This run uses the ASAP7 PDK with modified .lib files. The gates' delay, capacitance and power values were changed, so the results differ from those of the original ASAP7. The other PDK files (.lef, .gds, wire RC) are unchanged.

[config.mk]
export PLATFORM = asap7
export DESIGN_NAME = mem_port_arbiter
export DESIGN_NICKNAME = d
export VERILOG_FILES = /design/src/rtl/mem_port_arbiter.sv
export SDC_FILE = /design/constraint.sdc
export NUM_CORES = 1
export LEC_CHECK = 0
export ABC_CLOCK_PERIOD_IN_PS = 143
export BC_NLDM_LIB_FILES = /design/modified/asap7sc7p5t_AO_RVT_FF_nldm_211120.lib /design/modified/asap7sc7p5t_INVBUF_RVT_FF_nldm_220122.lib /design/modified/asap7sc7p5t_OA_RVT_FF_nldm_211120.lib /design/modified/asap7sc7p5t_SIMPLE_RVT_FF_nldm_211120.lib /design/modified/asap7sc7p5t_SEQ_RVT_FF_nldm_220123.lib
export BUFFER_PORTS_ARGS = -buffer_cell BUFx2_ASAP7_75t_R
export CAP_MARGIN = 40
export CORE_MARGIN = 1
export CORE_UTILIZATION = 46
export CORNER = BC
export CTS_BUF_LIST = BUFx2_ASAP7_75t_R BUFx4_ASAP7_75t_R BUFx8_ASAP7_75t_R
export CTS_CLUSTER_DIAMETER = 25
export CTS_CLUSTER_SIZE = 30
export DETAILED_ROUTE_END_ITERATION = 10
export PLACE_DENSITY = 0.79
export RECOVER_POWER = 50
export SYNTH_ARGS = -nofsm -noshare
export SYNTH_HDL_FRONTEND = slang
export SYNTH_SLANG_ARGS = --single-unit
[constraint.sdc]
# times in ps, capacitances in fF
create_clock -name i_clk -period 143 [get_ports i_clk]
set_clock_uncertainty 20 [all_clocks]
set_input_delay 0 -clock i_clk [delete_from_list [all_inputs] [get_ports i_clk]]
set_output_delay 0 -clock i_clk [all_outputs]
set_load 2 [all_outputs]
[src/rtl/mem_port_arbiter.sv]
// Shares one single-ported req/ack memory between instruction fetch and data load/store:
// data wins contested arbitrations, fetch is forced through after STARVE_LIMIT losses.
module mem_port_arbiter #(
    parameter int unsigned STARVE_LIMIT = 4,
    parameter int unsigned TIMEOUT      = 64
) (
    input  logic        i_clk,
    input  logic        i_rst_n,
    input  logic        i_if_req,
    input  logic [31:0] i_if_addr,
    output logic        o_if_gnt,
    output logic        o_if_rvalid,
    output logic [31:0] o_if_rdata,
    input  logic        i_d_req,
    input  logic        i_d_we,
    input  logic [31:0] i_d_addr,
    input  logic [31:0] i_d_wdata,
    input  logic [3:0]  i_d_be,
    output logic        o_d_gnt,
    output logic        o_d_rvalid,
    output logic [31:0] o_d_rdata,
    output logic        o_mem_req,
    output logic        o_mem_we,
    output logic [31:0] o_mem_addr,
    output logic [31:0] o_mem_wdata,
    output logic [3:0]  o_mem_be,
    input  logic        i_mem_ack,
    input  logic [31:0] i_mem_rdata,
    output logic        o_busy,
    output logic        o_timeout_err
);
    // state   | meaning
    // IDLE    | port free, arbitrate on every edge
    // BUSY_I  | fetch owns the memory port, waiting for ack or watchdog
    // BUSY_D  | data load/store owns the memory port, waiting for ack or watchdog
    typedef enum logic [1:0] {
        ST_IDLE   = 2'd0,
        ST_BUSY_I = 2'd1,
        ST_BUSY_D = 2'd2
    } state_t;

    localparam logic [3:0] LP_STARVE_MAX = 4'(STARVE_LIMIT);
    localparam bit         LP_WD_EN      = (TIMEOUT != 0);
    localparam logic [7:0] LP_WD_LAST    = LP_WD_EN ? 8'(TIMEOUT - 1) : 8'd0;

    state_t     r_state;
    logic [3:0] r_starve_cnt;
    logic [7:0] r_wd_cnt;
    logic       w_d_wins;
    logic       w_if_wins;
    logic       w_wd_expire;
    logic       w_done;

    always_comb begin
        w_d_wins    = i_d_req && !(i_if_req && (r_starve_cnt == LP_STARVE_MAX));
        w_if_wins   = i_if_req && !w_d_wins;
        w_wd_expire = LP_WD_EN && (r_wd_cnt == LP_WD_LAST);
        w_done      = i_mem_ack || w_wd_expire;
    end

    always_ff @(posedge i_clk) begin
        if (!i_rst_n) begin
            r_state       <= ST_IDLE;
            r_starve_cnt  <= 4'd0;
            r_wd_cnt      <= 8'd0;
            o_if_gnt      <= 1'b0;
            o_if_rvalid   <= 1'b0;
            o_if_rdata    <= 32'h0;
            o_d_gnt       <= 1'b0;
            o_d_rvalid    <= 1'b0;
            o_d_rdata     <= 32'h0;
            o_mem_req     <= 1'b0;
            o_mem_we      <= 1'b0;
            o_mem_addr    <= 32'h0;
            o_mem_wdata   <= 32'h0;
            o_mem_be      <= 4'h0;
            o_busy        <= 1'b0;
            o_timeout_err <= 1'b0;
        end else begin
            o_if_gnt    <= 1'b0;
            o_d_gnt     <= 1'b0;
            o_if_rvalid <= 1'b0;
            o_d_rvalid  <= 1'b0;
            unique case (r_state)
                ST_IDLE: begin
                    if (w_d_wins) begin
                        r_state     <= ST_BUSY_D;
                        o_d_gnt     <= 1'b1;
                        o_mem_req   <= 1'b1;
                        o_busy      <= 1'b1;
                        o_mem_we    <= i_d_we;
                        o_mem_addr  <= i_d_addr;
                        o_mem_wdata <= i_d_wdata;
                        o_mem_be    <= i_d_we ? i_d_be : 4'hF;
                        // contested loss; the counter cannot be at its limit here
                        if (i_if_req) begin
                            r_starve_cnt <= r_starve_cnt + 4'd1;
                        end
                    end else if (w_if_wins) begin
                        r_state      <= ST_BUSY_I;
                        o_if_gnt     <= 1'b1;
                        o_mem_req    <= 1'b1;
                        o_busy       <= 1'b1;
                        o_mem_we     <= 1'b0;
                        o_mem_addr   <= i_if_addr;
                        o_mem_wdata  <= 32'h0;
                        o_mem_be     <= 4'hF;
                        r_starve_cnt <= 4'd0;
                    end
                end
                ST_BUSY_I, ST_BUSY_D: begin
                    if (w_done) begin
                        r_state   <= ST_IDLE;
                        o_mem_req <= 1'b0;
                        o_busy    <= 1'b0;
                        r_wd_cnt  <= 8'd0;
                        if (!i_mem_ack) begin
                            o_timeout_err <= 1'b1;
                        end
                        // an aborted read returns zero data to its owner
                        if (r_state == ST_BUSY_I) begin
                            o_if_rvalid <= 1'b1;
                            o_if_rdata  <= i_mem_ack ? i_mem_rdata : 32'h0;
                        end else begin
                            o_d_rvalid <= 1'b1;
                            if (!o_mem_we) begin
                                o_d_rdata <= i_mem_ack ? i_mem_rdata : 32'h0;
                            end
                        end
                    end else begin
                        r_wd_cnt <= r_wd_cnt + 8'd1;
                    end
                end
                default: r_state <= ST_IDLE;
            endcase
        end
    end
endmodule

[asap7_excerpts/config.mk]
# From asap7/config.mk (excerpt)
# A value set with ?= is a default, which the design's own settings replace.
export DONT_USE_CELLS          = *x1p*_ASAP7* *xp*_ASAP7*
export DONT_USE_CELLS          += SDF* ICG*
export MIN_ROUTING_LAYER       ?= M2
export MIN_CLK_ROUTING_LAYER   ?= M4
export MAX_ROUTING_LAYER       ?= M7
[asap7_excerpts/tech.lef]
# From asap7/lef/asap7_tech_1x_201209.lef (excerpt)
LAYER M1
  TYPE ROUTING ;
  DIRECTION VERTICAL ;
  PITCH 0.036 ;
  WIDTH 0.018 ;
END M1
LAYER M2
  TYPE ROUTING ;
  DIRECTION HORIZONTAL ;
  WIDTH 0.018 ;
  PITCH 0.045 0.036 ;
END M2
LAYER M3
  TYPE ROUTING ;
  DIRECTION VERTICAL ;
  PITCH 0.036 ;
  WIDTH 0.018 ;
END M3
LAYER M4
  TYPE ROUTING ;
  DIRECTION HORIZONTAL ;
  PITCH 0.048 ;
  WIDTH 0.024 ;
END M4
LAYER M5
  TYPE ROUTING ;
  DIRECTION VERTICAL ;
  PITCH 0.048 ;
  WIDTH 0.024 ;
END M5
LAYER M6
  TYPE ROUTING ;
  DIRECTION HORIZONTAL ;
  PITCH 0.064 ;
  WIDTH 0.032 ;
END M6
LAYER M7
  TYPE ROUTING ;
  DIRECTION VERTICAL ;
  PITCH 0.064 ;
  WIDTH 0.032 ;
  TYPE ROUTING ;
  DIRECTION VERTICAL ;
END M7
# From asap7/lef/asap7sc7p5t_28_R_1x_220121a.lef (excerpt)
SITE asap7sc7p5t
  CLASS CORE ;
  SIZE 0.054 BY 0.270 ;
END asap7sc7p5t
[asap7_excerpts/setRC.tcl]
# From asap7/setRC.tcl (excerpt)
# Resistance in kohm and capacitance in fF, per um of wire. Final timing uses extracted values instead.
set_layer_rc -layer M2 -resistance 4.62311E-02 -capacitance 1.84542E-01
set_layer_rc -layer M3 -resistance 3.63251E-02 -capacitance 1.53955E-01
set_layer_rc -layer M4 -resistance 2.03083E-02 -capacitance 1.89434E-01
set_layer_rc -layer M5 -resistance 1.93005E-02 -capacitance 1.71593E-01
set_layer_rc -layer M6 -resistance 1.18619E-02 -capacitance 1.76146E-01
set_layer_rc -layer M7 -resistance 1.25311E-02 -capacitance 1.47030E-01
set_wire_rc -signal -resistance 3.23151E-02 -capacitance 1.73323E-01
set_wire_rc -clock -resistance 5.13971E-02 -capacitance 1.44549E-01
[asap7_excerpts/modified/cells.lib]
/* Modified .lib (not the original ASAP7 values) */
/* An excerpt, not the whole library; the values are the modified ones that the flow read. Cells:
   for some kinds of gate, the type with the most instances after synthesis (run 1). Some cells of
   the worst setup path after layout (run 1) are included. Some of that path's arcs have their delay
   table, with only the index points near the path's slews and loads. Where several tables fit an
   arc's edges, the slowest sets its delay; tables that set no delay on this path are left out.
   Further tables are examples, with their first few index points only. Units and nominal
   conditions, the same in each file, are given once. Other cells, attributes and tables are
   omitted. */
/* /design/modified/asap7sc7p5t_AO_RVT_FF_nldm_211120.lib (modified) */
library (asap7sc7p5t_AO_RVT_FF_nldm_211120) {
  delay_model : table_lookup;
  capacitive_load_unit (1,ff);
  leakage_power_unit : "1pW";
  time_unit : "1ps";
  voltage_unit : "1V";
  nom_voltage : 0.77;
  lu_table_template (delay_template_7x7_x1) {
    variable_1 : input_net_transition;
    variable_2 : total_output_net_capacitance;
  }
  power_lut_template (power_template_7x7_x1) {
    variable_1 : input_transition_time;
    variable_2 : total_output_net_capacitance;
  }
  cell (AO221x1_ASAP7_75t_R) {
    area : 0.1458;
    pin (Y) {
      direction : output;
      function : "(A1 * A2) + (B1 * B2) + (C)";
      timing () {
        related_pin : "C";
        timing_sense : positive_unate;
        timing_type : combinational;
        when : "(A1 * !A2 * B1 * !B2)";
        cell_fall (delay_template_7x7_x1) {
          index_1 ("20, 40, 80");
          index_2 ("0.72, 1.44");
          values ( \
            "23.6351, 26.1258", \
            "27.3632, 29.9053", \
            "32.9866, 35.6512" \
          );
        }
      }
    }
    pin (A1) {
      direction : input;
      capacitance : 0.534886;
    }
    pin (A2) {
      direction : input;
      capacitance : 0.500016;
    }
    pin (B1) {
      direction : input;
      capacitance : 0.581844;
    }
    pin (B2) {
      direction : input;
      capacitance : 0.548338;
    }
    pin (C) {
      direction : input;
      capacitance : 0.5451;
    }
  }
  cell (AO32x1_ASAP7_75t_R) {
    area : 0.11664;
    leakage_power () {
      value : 52.682;
    }
    pin (Y) {
      direction : output;
      function : "(A1 * A2 * A3) + (B1 * B2)";
      internal_power () {
        related_pin : "B2";
        when : "(!A1 * !A2 * !A3 * B1)";
        rise_power (power_template_7x7_x1) {
          index_1 ("5, 10");
          index_2 ("0.72, 1.44");
          values ( \
            "0.154851, 0.160485", \
            "0.150445, 0.155684" \
          );
        }
      }
    }
    pin (A1) {
      direction : input;
      capacitance : 0.567052;
    }
    pin (A2) {
      direction : input;
      capacitance : 0.479132;
    }
    pin (A3) {
      direction : input;
      capacitance : 0.527797;
    }
    pin (B1) {
      direction : input;
      capacitance : 0.495627;
    }
    pin (B2) {
      direction : input;
      capacitance : 0.451951;
    }
  }
}
/* /design/modified/asap7sc7p5t_INVBUF_RVT_FF_nldm_220122.lib (modified) */
library (asap7sc7p5t_INVBUF_RVT_FF_nldm_211120) {
  lu_table_template (delay_template_7x7_x1) {
    variable_1 : input_net_transition;
    variable_2 : total_output_net_capacitance;
  }
  power_lut_template (power_template_7x7_x1) {
    variable_1 : input_transition_time;
    variable_2 : total_output_net_capacitance;
  }
  cell (BUFx10_ASAP7_75t_R) {
    area : 0.20412;
    pin (Y) {
      direction : output;
      function : "A";
      timing () {
        related_pin : "A";
        timing_sense : positive_unate;
        timing_type : combinational;
        cell_fall (delay_template_7x7_x1) {
          index_1 ("10, 20");
          index_2 ("23.04, 46.08");
          values ( \
            "15.5453, 19.7156", \
            "17.8083, 21.9779" \
          );
        }
      }
    }
    pin (A) {
      direction : input;
      capacitance : 1.78944;
    }
  }
  cell (BUFx2_ASAP7_75t_R) {
    area : 0.0729;
    leakage_power () {
      value : 58.2757;
    }
    pin (Y) {
      direction : output;
      function : "A";
    }
    pin (A) {
      direction : input;
      capacitance : 0.773236;
    }
  }
  cell (INVx1_ASAP7_75t_R) {
    area : 0.04374;
    leakage_power () {
      value : 23.4837;
    }
    pin (Y) {
      direction : output;
      function : "!A";
      timing () {
        related_pin : "A";
        timing_sense : negative_unate;
        timing_type : combinational;
        cell_rise (delay_template_7x7_x1) {
          index_1 ("5, 10");
          index_2 ("0.72, 1.44");
          values ( \
            "5.09658, 7.03448", \
            "6.54694, 8.68469" \
          );
        }
      }
      internal_power () {
        related_pin : "A";
        rise_power (power_template_7x7_x1) {
          index_1 ("5, 10, 20");
          index_2 ("0.72, 1.44");
          values ( \
            "0.254466, 0.262076", \
            "0.245007, 0.249587", \
            "0.248311, 0.250101" \
          );
        }
      }
    }
    pin (A) {
      direction : input;
      capacitance : 0.786273;
    }
  }
}
/* /design/modified/asap7sc7p5t_OA_RVT_FF_nldm_211120.lib (modified) */
library (asap7sc7p5t_OA_RVT_FF_nldm_211120) {
  lu_table_template (delay_template_7x7_x1) {
    variable_1 : input_net_transition;
    variable_2 : total_output_net_capacitance;
  }
  cell (OA211x2_ASAP7_75t_R) {
    area : 0.11664;
    leakage_power () {
      value : 115.364;
    }
    pin (Y) {
      direction : output;
      function : "(A1 * B * C) + (A2 * B * C)";
      timing () {
        related_pin : "B";
        timing_sense : positive_unate;
        timing_type : combinational;
        when : "(A1 * A2 * C)";
        cell_fall (delay_template_7x7_x1) {
          index_1 ("5, 10, 20");
          index_2 ("1.44, 2.88");
          values ( \
            "19.9453, 22.1908", \
            "21.1805, 23.4235", \
            "23.6201, 25.8663" \
          );
        }
      }
    }
    pin (A1) {
      direction : input;
      capacitance : 0.654811;
    }
    pin (A2) {
      direction : input;
      capacitance : 0.690207;
    }
    pin (B) {
      direction : input;
      capacitance : 0.528791;
    }
    pin (C) {
      direction : input;
      capacitance : 0.541186;
    }
  }
  cell (OAI21x1_ASAP7_75t_R) {
    area : 0.11664;
    pin (Y) {
      direction : output;
      function : "(!A1 * !A2) + (!B)";
      timing () {
        related_pin : "B";
        timing_sense : negative_unate;
        timing_type : combinational;
        when : "(!A1 * A2)";
        cell_fall (delay_template_7x7_x1) {
          index_1 ("5, 10");
          index_2 ("1.44, 2.88");
          values ( \
            "6.19939, 8.49514", \
            "7.30646, 9.59221" \
          );
        }
      }
    }
    pin (A1) {
      direction : input;
      capacitance : 1.49944;
    }
    pin (A2) {
      direction : input;
      capacitance : 1.30549;
    }
    pin (B) {
      direction : input;
      capacitance : 1.66846;
    }
  }
}
/* /design/modified/asap7sc7p5t_SIMPLE_RVT_FF_nldm_211120.lib (modified) */
library (asap7sc7p5t_SIMPLE_RVT_FF_nldm_250407) {
  lu_table_template (delay_template_7x7) {
    variable_1 : input_net_transition;
    variable_2 : total_output_net_capacitance;
  }
  cell (AND2x2_ASAP7_75t_R) {
    area : 0.08748;
    cell_leakage_power : 92.3034;
    leakage_power () {
      value : 92.3034;
    }
    pin (Y) {
      direction : output;
      function : "(A * B)";
      timing () {
        related_pin : "B";
        timing_sense : positive_unate;
        timing_type : combinational;
        cell_rise (delay_template_7x7) {
          index_1 ("5, 10, 20");
          index_2 ("1.44, 2.88, 5.76");
          values ( \
            "10.3323, 12.1154, 15.1813", \
            "11.3653, 13.1406, 16.216", \
            "13.2585, 15.033, 18.1229" \
          );
        }
      }
    }
    pin (A) {
      direction : input;
      capacitance : 0.644701;
    }
    pin (B) {
      direction : input;
      capacitance : 0.657793;
    }
  }
  cell (NAND2x1_ASAP7_75t_R) {
    area : 0.08748;
    cell_leakage_power : 51.116;
    leakage_power () {
      value : 51.116;
    }
    pin (Y) {
      direction : output;
      function : "(!A) + (!B)";
      timing () {
        related_pin : "A";
        timing_sense : negative_unate;
        timing_type : combinational;
        cell_rise (delay_template_7x7) {
          index_1 ("5, 10");
          index_2 ("0.72, 1.44, 2.88");
          values ( \
            "6.2815, 7.90333, 11.0559", \
            "7.60912, 9.24064, 12.4147" \
          );
        }
      }
    }
    pin (A) {
      direction : input;
      capacitance : 1.01424;
    }
    pin (B) {
      direction : input;
      capacitance : 1.01572;
    }
  }
  cell (NOR2x1_ASAP7_75t_R) {
    area : 0.08748;
    cell_leakage_power : 27.9825;
    leakage_power () {
      value : 27.9825;
    }
    pin (Y) {
      direction : output;
      function : "(!A * !B)";
      timing () {
        related_pin : "A";
        timing_sense : negative_unate;
        timing_type : combinational;
        cell_rise (delay_template_7x7) {
          index_1 ("5, 10");
          index_2 ("0.72, 1.44");
          values ( \
            "4.87375, 6.23068", \
            "5.74918, 7.14942" \
          );
        }
      }
    }
    pin (A) {
      direction : input;
      capacitance : 1.01318;
    }
    pin (B) {
      direction : input;
      capacitance : 1.0269;
    }
  }
  cell (OR4x1_ASAP7_75t_R) {
    area : 0.10206;
    cell_leakage_power : 47.1202;
    leakage_power () {
      value : 47.1202;
    }
    pin (Y) {
      direction : output;
      function : "(A) + (B) + (C) + (D)";
      timing () {
        related_pin : "A";
        timing_sense : positive_unate;
        timing_type : combinational;
        cell_rise (delay_template_7x7) {
          index_1 ("5, 10");
          index_2 ("0.72, 1.44, 2.88");
          values ( \
            "7.14906, 8.62515, 11.3934", \
            "8.17054, 9.6484, 12.4248" \
          );
        }
      }
    }
    pin (A) {
      direction : input;
      capacitance : 0.65693;
    }
    pin (B) {
      direction : input;
      capacitance : 0.613645;
    }
    pin (C) {
      direction : input;
      capacitance : 0.612334;
    }
    pin (D) {
      direction : input;
      capacitance : 0.630443;
    }
  }
  cell (XOR2x2_ASAP7_75t_R) {
    area : 0.16038;
    cell_leakage_power : 89.9004;
    leakage_power () {
      value : 89.9004;
    }
    pin (Y) {
      direction : output;
      function : "(A * !B) + (!A * B)";
      timing () {
        related_pin : "A";
        timing_sense : non_unate;
        timing_type : combinational;
        cell_rise (delay_template_7x7) {
          index_1 ("5, 10, 20");
          index_2 ("1.44, 2.88");
          values ( \
            "21.1238, 23.4879", \
            "22.4656, 24.8335", \
            "24.7992, 27.1691" \
          );
        }
      }
    }
    pin (A) {
      direction : input;
      capacitance : 1.15516;
    }
    pin (B) {
      direction : input;
      capacitance : 1.25482;
    }
  }
}
/* /design/modified/asap7sc7p5t_SEQ_RVT_FF_nldm_220123.lib (modified) */
library (asap7sc7p5t_SEQ_RVT_FF_nldm_220123) {
  lu_table_template (delay_template_7x7) {
    variable_1 : input_net_transition;
    variable_2 : total_output_net_capacitance;
  }
  power_lut_template (passive_power_template_7x1) {
    variable_1 : input_transition_time;
  }
  cell (DFFHQNx1_ASAP7_75t_R) {
    area : 0.2916;
    leakage_power () {
      value : 88.9118;
    }
    pin (QN) {
      direction : output;
      function : "IQN";
      timing () {
        related_pin : "CLK";
        timing_sense : non_unate;
        timing_type : rising_edge;
        cell_rise (delay_template_7x7) {
          index_1 ("10, 20");
          index_2 ("1.44, 2.88");
          values ( \
            "20.082, 22.9175", \
            "21.437, 24.2688" \
          );
        }
      }
    }
    pin (CLK) {
      direction : input;
      capacitance : 0.574211;
      internal_power () {
        when : "(!D * !QN)";
        fall_power (passive_power_template_7x1) {
          index_1 ("5, 10, 20");
          values ( \
            "1.24819, 1.23812, 1.22915" \
          );
        }
      }
    }
    pin (D) {
      direction : input;
      capacitance : 0.683485;
    }
    ff (IQN,IQNN) {
      clocked_on : "CLK";
      next_state : "!D";
    }
  }
}
Results with the modified .lib:
Cells and area after synthesis (run 1), for the excerpt's cell types
{"cell_type": "INVx1", "count": 156, "total_area_um2": 6.823}
{"cell_type": "DFFHQNx1", "count": 153, "total_area_um2": 44.615}
{"cell_type": "AO32x1", "count": 98, "total_area_um2": 11.431}
{"cell_type": "BUFx2", "count": 47, "total_area_um2": 3.426}
{"cell_type": "AND2x2", "count": 39, "total_area_um2": 3.412}
{"cell_type": "OA211x2", "count": 36, "total_area_um2": 4.199}
{"cell_type": "AO221x1", "count": 32, "total_area_um2": 4.666}
{"cell_type": "NAND2x1", "count": 7, "total_area_um2": 0.612}
{"cell_type": "OR4x1", "count": 6, "total_area_um2": 0.612}
{"cell_type": "XOR2x2", "count": 2, "total_area_um2": 0.321}
{"cell_type": "OAI21x1", "count": 2, "total_area_um2": 0.233}
{"cell_type": "NOR2x1", "count": 2, "total_area_um2": 0.175}
{"cell_type": "types not in the excerpt (19)", "count": 65, "total_area_um2": 7.217}
{"cell_type": "all cells", "count": 645, "total_area_um2": 87.742}

Slew, load and delay along the final worst setup path (run 1)
Extracted parasitics: loads include the wires, and delays are computed at the effective capacitance, not at the whole load.
{"block": "layout_path_start", "path_type": "reg2reg", "launch_clk_at_ps": 42.5}
{"cell_type": "DFFHQNx1", "pins": "CLK->QN", "edges": "rise->rise", "input_wire_delay_ps": 0.0, "in_slew_ps": 12.0, "fanout": 2, "output_load_fF": 1.91, "arc_delay_ps": 21.2, "t_out_ps": 63.8}
{"cell_type": "AND2x2", "pins": "B->Y", "edges": "rise->rise", "input_wire_delay_ps": 0.1, "in_slew_ps": 10.6, "fanout": 2, "output_load_fF": 2.59, "arc_delay_ps": 12.8, "t_out_ps": 76.7}
{"cell_type": "OAI21x1", "pins": "B->Y", "edges": "rise->fall", "input_wire_delay_ps": 0.2, "in_slew_ps": 8.5, "fanout": 2, "output_load_fF": 2.87, "arc_delay_ps": 9.2, "t_out_ps": 86.1}
{"cell_type": "BUFx10", "pins": "A->Y", "edges": "fall->fall", "input_wire_delay_ps": 0.2, "in_slew_ps": 14.9, "fanout": 37, "output_load_fF": 28.07, "arc_delay_ps": 13.0, "t_out_ps": 99.3}
{"cell_type": "AO221x1", "pins": "C->Y", "edges": "fall->fall", "input_wire_delay_ps": 16.7, "in_slew_ps": 53.5, "fanout": 1, "output_load_fF": 0.87, "arc_delay_ps": 29.8, "t_out_ps": 145.8}
{"cell_type": "OA211x2", "pins": "B->Y", "edges": "fall->fall", "input_wire_delay_ps": 0.1, "in_slew_ps": 9.9, "fanout": 1, "output_load_fF": 0.74, "arc_delay_ps": 20.1, "t_out_ps": 165.9}
{"block": "layout_capture", "arrival_time_ps": 166.0, "required_ps": 161.2, "setup_slack_ps": -4.8}

Results with the modified .lib:
==> results.md, run 1 <==
- R2R cell count: 5
- Cells after Synth: 645
- Yosys warns: 1
- Crit. End Element: flop
- Largest net degree at the start of global routing: 67
- Clk pwr share: 0.304
- Latest clock arrival within the worst-skew pair: 43 ps
- CP startpoint kind: flop
- Post-Route WL: 3311 um
- Sink Count: 153
- Detail Route Antenna Nets: 0
- CTS buffer count: 17
- DIE HEIGHT: 15.81 um
- DR pass1 iterations: 5
- Fin crit share: 1.034
- Largest family of logic cells by synthesized area: compound AO/OA/AOI/OAI gates
- Hold endpoint: o_mem_addr[17]$_SDFFE_PN0P_
- Leading area contributor after synthesis: DFFHQNx1
- Critical path peak fanout: 37
- R2R Path End: o_mem_addr[21]$_SDFFE_PN0P_
- Avg WL per Cell: 2.222 um
- Fin crit period: 147.8 ps
- Tot GR Track Use: 0.1217
- Simple-Gate Fraction of Synth Area: 0.09372
- Final setup viols: 26
- H-tree levels: 4
- Hold Startpoint: i_if_addr[17]
- Sw frac: 0.2090
- Post-synthesis compound-gate area fraction: 0.2625
- Fin Hold WS: -25.98 ps
- ANT cells: 0
- Vias in the first global route: 8,034
- Failing checks: negative hold slack, negative setup slack
- Cell Int Power: 5.025 mW
- Worst Hold Path Cells: 3
- Adder-cell share of the synthesized area: 0
- Worst Path Arrival: 166 ps
- Logic pwr share: 0.218
- Port Buffers: 277
- Placement Setup Slack: 4.392 ps
- Total power: 6.353 mW
- CORE AREA: 185.9 um2
- Xor/xnor share of the synthesized area: 0.005484
- Clock root buffer: BUFx4
- Clock Pin Slew Worst Setup and Hold Paths: 12 ps
- Hold Path Class: input port to flop
- Clock Path Buffers: 2
- CP required: 161 ps
- Worst r2r src: r_state[0]$_SDFFE_PN0P_
- RD Place Congestion: 0.5639
- Main area contributors after synthesis: DFFHQNx1 51%, AO32x1 13%, INVx1 7.8%, AO221x1 5.3%, OA211x2 4.8%
- Die ar.: 250.0 um2
- Residual DRC: 0
- Dpl hpwl: 1573 um
- Final critical-path setup slack: -4.795 ps
- Avg Synthesized Cell Area: 0.1360 um2
- Chip width: 15.81 um
- Yosys reg bits: 153
- First-pass GRT wire length: 3890 um
- DR iter-0 viols: 313
- Status: complete, but fails checks
- Layout cell share with drive strength beyond 1: 0.6511
- Number of library cell types mapped by synthesis: 31
- Synth Net Count: 783
- Net switching power: 1.328 mW
- Fin Setup TNS: -78.48 ps
- R2R Setup Slk: -5 ps
- Initial Util: 0.4720
- Std-Cell Rows: 50
- Fin. max-slew vios: 0
- Max Freq: 6.766 GHz
- Post-Layout Cell Count: 1,490
- Inst Count DP: 999
- Nets: 1,515
- Max IR drop VDD: 21,320 uV
- Top cell type's share of synthesized area: 0.5085
- Power per cell area: 42,490 nW/um2
- IO Count: 278
- Total leakage power: 61.47 nW
- Layout area overhead: 70.42%
- Sequential Power Share: 0.478
- Ys async rst share: 0
- Seq/Total Area, Yosys: 0.5085
- Relative slew slack: 0.6866
- GRT overflow: 0
- Post-Syn Area: 87.74 um2
- Worst slew pin tran: 100.3 ps
- CTS tree: built
- Max Cap Viol: 0
- Vias/cell: 6.795
- Fin. Hold Viols: 59
- Crit Path Class: flop to flop
- Post-synth top flop: DFFHQNx1
- Vias post-DR: 10,120
critical path, cell delays in order (launching register included):
cell	delay (ps)
DFFHQNx1	21
AND2x2	13
OAI21x1	9
BUFx10	13
AO221x1	30
OA211x2	20
power groups by stage:
stage               registers (mW)  clock network, mW  logic [mW]
floorplan                     3.11                  0       0.550
detailed placement            3.11                  0       0.885
global placement              3.11                  0       0.882
finish                        3.04               1.93        1.39
global route                  3.04               1.97        1.41
CTS                           3.04               1.92        1.09
how the worst max path moves through the flow:
stage | start | endpoint | slack (ps)
3_5_place_dp | r_wd_cnt[2]$_SDFFE_PN0P_ | o_d_rdata[19]$_SDFFE_PN0P_ | 4
5_1_grt | r_state[0]$_SDFFE_PN0P_ | o_mem_addr[30]$_SDFFE_PN0P_ | -3
6_report | r_state[0]$_SDFFE_PN0P_ | o_mem_addr[21]$_SDFFE_PN0P_ | -5
3_3_place_gp | r_wd_cnt[2]$_SDFFE_PN0P_ | o_d_rdata[18]$_SDFFE_PN0P_ | 7
2_1_floorplan | r_wd_cnt[0]$_SDFFE_PN0P_ | o_d_rdata[10]$_SDFFE_PN0P_ | -4
4_1_cts | r_wd_cnt[2]$_SDFFE_PN0P_ | o_d_rdata[19]$_SDFFE_PN0P_ | 7
what timing repair did:
item | in CTS | in global routing
endpoints found under the setup margin | 0 | 17
resized for setup | 0 | 2
setup buffers | 0 | 2
endpoints found under the hold margin | 153 | 153
hold buffers | 208 | 249
placed cells by master (no fill, tap or decap):
master,instances
BUFx2,734
INVx1,156
DFFHQNx1,153
AO32x1,98
AND2x2,39
OA211x2,36
AO221x1,32
BUFx3,25
BUFx8,17
OA21x2,15
AND3x1,9
BUFx6f,9
NAND2x1,7
AND4x1,7
CKINVDCx5p33,7
OR4x1,6
OR3x1,4
OR2x2,3
AO21x1,3
INVx5,3
NAND3x1,2
OAI21x1,2
AND4x2,2
OR4x2,2
NOR2x1,2
XOR2x2,2
AND5x1,2
INVx3,2
AO31x2,1
OA31x2,1
AO33x2,1
XNOR2x2,1
OR3x4,1
AOI21x1,1
NOR3x1,1
BUFx4,1
INVx4,1
CKINVDCx6p67,1
BUFx10,1
kinds of logic after synthesis:
group / after synthesis
AO/OA/AOI/OAI: 190
XOR/XNOR: 3
flip-flops: 153
AND/OR/NAND/NOR: 87
buffers and inverters: 212
registers in the layout (all words and copies together) (netlist names), 2 cells and up:
register      cells
o_mem_wdata      32
o_mem_addr       32
o_d_rdata        32
r_starve_cnt      4
r_state           2
o_if_rdata       32
o_mem_be          4
r_wd_cnt          8
through the flow:
stage	utilization	cell area [um2]
3_5_place_dp	0.5905	109.8
6_report	0.8044	149.5
3_3_place_gp	0.5905	109.8
2_1_floorplan	-	87.87
5_1_grt	0.8044	149.5
4_1_cts	0.7055	131.1
synthesized netlist by cell type, types with 2 or more instances:
library cell and n:
AND2x2 39, AND3x1 9, AND4x1 8, AND5x1 2, AO21x1 3, AO221x1 32
AO32x1 98, BUFx2 47, BUFx3 3, BUFx6f 6, DFFHQNx1 153, INVx1 156
NAND2x1 7, NAND3x1 2, NOR2x1 2, OA211x2 36, OA21x2 15, OAI21x1 2
OR2x2 3, OR3x1 4, OR4x1 6, OR4x2 2, XOR2x2 2
per-layer routing:
| layer | up-vias | GRT usage | wire (um) |
|---|---|---|---|
| M1 | 3746 | - | - |
| M7 | - | 0 | 8 |
| M2 | 4961 | 0.2280 | 831 |
| M5 | 4 | 0.05403 | 264 |
| M3 | 1137 | 0.2510 | 1695 |
| M4 | 272 | 0.06265 | 509 |
| M6 | 4 | 0 | 2 |
area by class of cell:
cell class / instances / area [um2]
clock buffer: 18 / 3.076
clock inverter: 14 / 3.135
fill: 690 / 36.36
inverter: 156 / 6.823
multi-input combinational: 280 / 31.76
sequential: 153 / 44.61
tap: 100 / 2.916
timing repair buffer: 769 / 57.21
No activity file was read; power rests on OpenSTA's default activity.
==> inputs of run 2 (changes only) <==
--- a/config.mk
+++ b/config.mk
@@ -18,6 +18,7 @@
 export DETAILED_ROUTE_END_ITERATION = 10
 export PLACE_DENSITY = 0.79
 export RECOVER_POWER = 50
+export REMOVE_ABC_BUFFERS = 1
 export SYNTH_ARGS = -nofsm -noshare
 export SYNTH_HDL_FRONTEND = slang
 export SYNTH_SLANG_ARGS = --single-unit
Results with the modified .lib:
==> results.md, run 2 (synthesized netlist as in run 1, its figures left out) <==
- RSZ-0062 raised after global routing: yes
- R2R cell count: 5 (unchanged)
- Final setup viols: 13 (-50%)
- Fin Hold WS: -25.75 ps (+0.2327 ps)
- Crit. End Element: flop
- Total power: 6.327 mW (-0.42%)
- Layout area overhead: 70.86%
- Initial Util: 0.4720 (unchanged)
- DR pass1 iterations: 6 (+1)
- Inst Count DP: 997 (-0.20%)
- Fin crit period: 146.9 ps (-0.8757 ps)
- Worst Path Arrival: 163 ps (-3 ps)
- Clock Path Buffers: 2 (unchanged)
- R2R Setup Slk: -4 ps (about the same)
- R2R Path End: o_mem_addr[28]$_SDFFE_PN0P_
- Crit Path Class: flop to flop
- Clock Pin Slew Worst Setup and Hold Paths: 13 ps (about the same)
- Avg WL per Cell: 2.359 um (+6.2%)
- ANT cells: 0 (unchanged)
- Chip width: 15.81 um (unchanged)
- Nets: 1,517 (+0.13%)
- Commonest cells after routing, fill and taps aside: 737 x BUFx2, 155 x INVx1, 153 x DFFHQNx1, 98 x AO32x1, 39 x AND2x2
- Fin. max-slew vios: 0 (unchanged)
- GRT overflow: 0 (unchanged)
- CTS tree: built
- Worst slew pin tran: 108.0 ps (+7.737 ps)
- Max Cap Viol: 0 (unchanged)
- Fin crit share: 1.027 (-0.006124)
- Hold Startpoint: i_if_addr[9]
- Total leakage power: 61.64 nW (+0.28%)
- Most common cell after layout, fill and taps aside: BUFx2
- Fill count: 590 (-14%)
- Power per cell area: 42,200 nW/um2 (-0.67%)
- Dpl hpwl: 1582 um (+0.56%)
- Critical path peak fanout: 14 (-62%)
- Clock root buffer: BUFx4
- Worst r2r src: r_starve_cnt[1]$_SDFFE_PN0P_
- Port Buffers: 277 (unchanged)
- Post-Layout Cell Count: 1,492 (+0.13%)
- Detail Route Antenna Nets: 0 (unchanged)
- CP required: 159 ps (-2 ps)
- Final critical-path setup slack: -3.919 ps (+0.8757 ps)
- Vias/cell: 6.944 (+2.2%)
- Hold Path Class: input port to flop
- Largest net degree at the start of global routing: 67 (unchanged)
- CP startpoint kind: flop
- CORE AREA: 185.9 um2 (unchanged)
- Failing checks: negative hold slack, negative setup slack
- RD Place Congestion: 0.6147 (+9.0%)
- Max Freq: 6.806 GHz (+0.60%)
- H-tree levels: 4 (unchanged)
- Fin. Hold Viols: 67 (+14%)
- Latest clock arrival within the worst-skew pair: 42 ps (about the same)
- DIE HEIGHT: 15.81 um (unchanged)
- Tot GR Track Use: 0.1247 (+0.003027)
- Residual DRC: 0 (unchanged)
- Layout cell share with drive strength beyond 1: 0.6530 (+0.001938)
- Status: complete, but fails checks
- Std-Cell Rows: 50 (unchanged)
- Relative slew slack: 0.6624 (-0.02418)
- First-pass GRT wire length: 4003 um (+2.9%)
- Die ar.: 250.0 um2 (unchanged)
- DR iter-0 viols: 431 (+38%)
- Sink Count: 153 (unchanged)
- CTS buffer count: 17 (unchanged)
- Vias in the first global route: 8,001 (-0.41%)
- Hold endpoint: o_mem_addr[9]$_SDFFE_PN0P_
- Max IR drop VDD: 15,940 uV (-25%)
- Worst Hold Path Cells: 3 (unchanged)
- Vias post-DR: 10,360 (+2.3%)
- Post-Route WL: 3520 um (+6.3%)
- IO Count: 278 (unchanged)
## run 2: changes by cell type in the layout (fill, tap and decap cells not counted), moves of 2 or more
cell	before	now
BUFx3	25	21
INVx2	0	2
BUFx2	734	737
BUFx6f	9	13
## run 2: routing by layer
layer / GRT usage / share of wire / routed length, um / up-vias
M1: - / - / - / 3749
M4: 0.08491 / 0.19 / 673 / 180
M3: 0.2406 / 0.49 / 1741 / 1312
M2: 0.2569 / 0.27 / 942 / 5113
M6: 0 / 0 / 0 / 2
M5: 0.03024 / 0.045 / 160 / 4
M7: 0 / 0.00028 / 1 / -
## run 2: per-stage QoR
| stage | TNS (ps) | hold WS, ps | util | area, um2 | setup WS, ps |
|---|---|---|---|---|---|
| finish | -20.98 | -25.75 | 0.8064 | 149.9 | -3.919 |
| global route | -69.38 | -26.91 | 0.8064 | 149.9 | -7.225 |
| CTS | 0 | -44.36 | 0.7056 | 131.2 | 4.642 |
| detailed placement | 0 | -5.378 | 0.5904 | 109.8 | 3.127 |
| global placement | 0 | -5.567 | 0.5904 | 109.8 | 3.790 |
| floorplan | -4179 | -18.68 | - | 83.18 | -53.56 |
## run 2: worst max-delay path, cell delays in order (launching register included)
cell and delay, ps:
DFFHQNx1 25, AND3x4 17, AO31x2 21, BUFx3 15, AO221x1 23, OA211x2 16
## run 2: how the worst max path moves through the flow
stage                     slack [ps]                           end                          from
after floorplan                  -54   o_mem_wdata[0]$_SDFFE_PN0P_       r_state[1]$_SDFFE_PN0P_
after global placement             4  o_mem_wdata[12]$_SDFFE_PN0P_  r_starve_cnt[1]$_SDFFE_PN0P_
after detailed placement           3   o_mem_wdata[8]$_SDFFE_PN0P_  r_starve_cnt[1]$_SDFFE_PN0P_
after CTS                          5    o_d_rdata[26]$_SDFFE_PN0P_      r_wd_cnt[2]$_SDFFE_PN0P_
after global routing              -7  r_starve_cnt[0]$_SDFFE_PN0P_       r_state[0]$_SDFFE_PN0P_
final                             -4   o_mem_addr[28]$_SDFFE_PN0P_  r_starve_cnt[1]$_SDFFE_PN0P_
## run 2: area by class of cell
class                      instances  area [um2]  area share
multi-input combinational        280       31.99      0.2134
clock inverter                    15       3.193     0.02130
clock buffer                      17       2.901     0.01935
inverter                         156       6.838     0.04561
sequential                       153       44.61      0.2976
tap                              100       2.916     0.01945
timing repair buffer             771       57.46      0.3833
## run 2: what timing repair did
action / in CTS / in global routing
setup buffers: 0 / 2
hold endpoints to repair: 153 / 152
gates resized for setup: 0 / 5
setup endpoints to repair: 0 / 41
hold buffers: 210 / 250
## run 2: power breakdown
group          switching, mW  internal [mW]
registers             0.0413           3.00
logic                  0.486          0.916
clock network          0.824           1.06
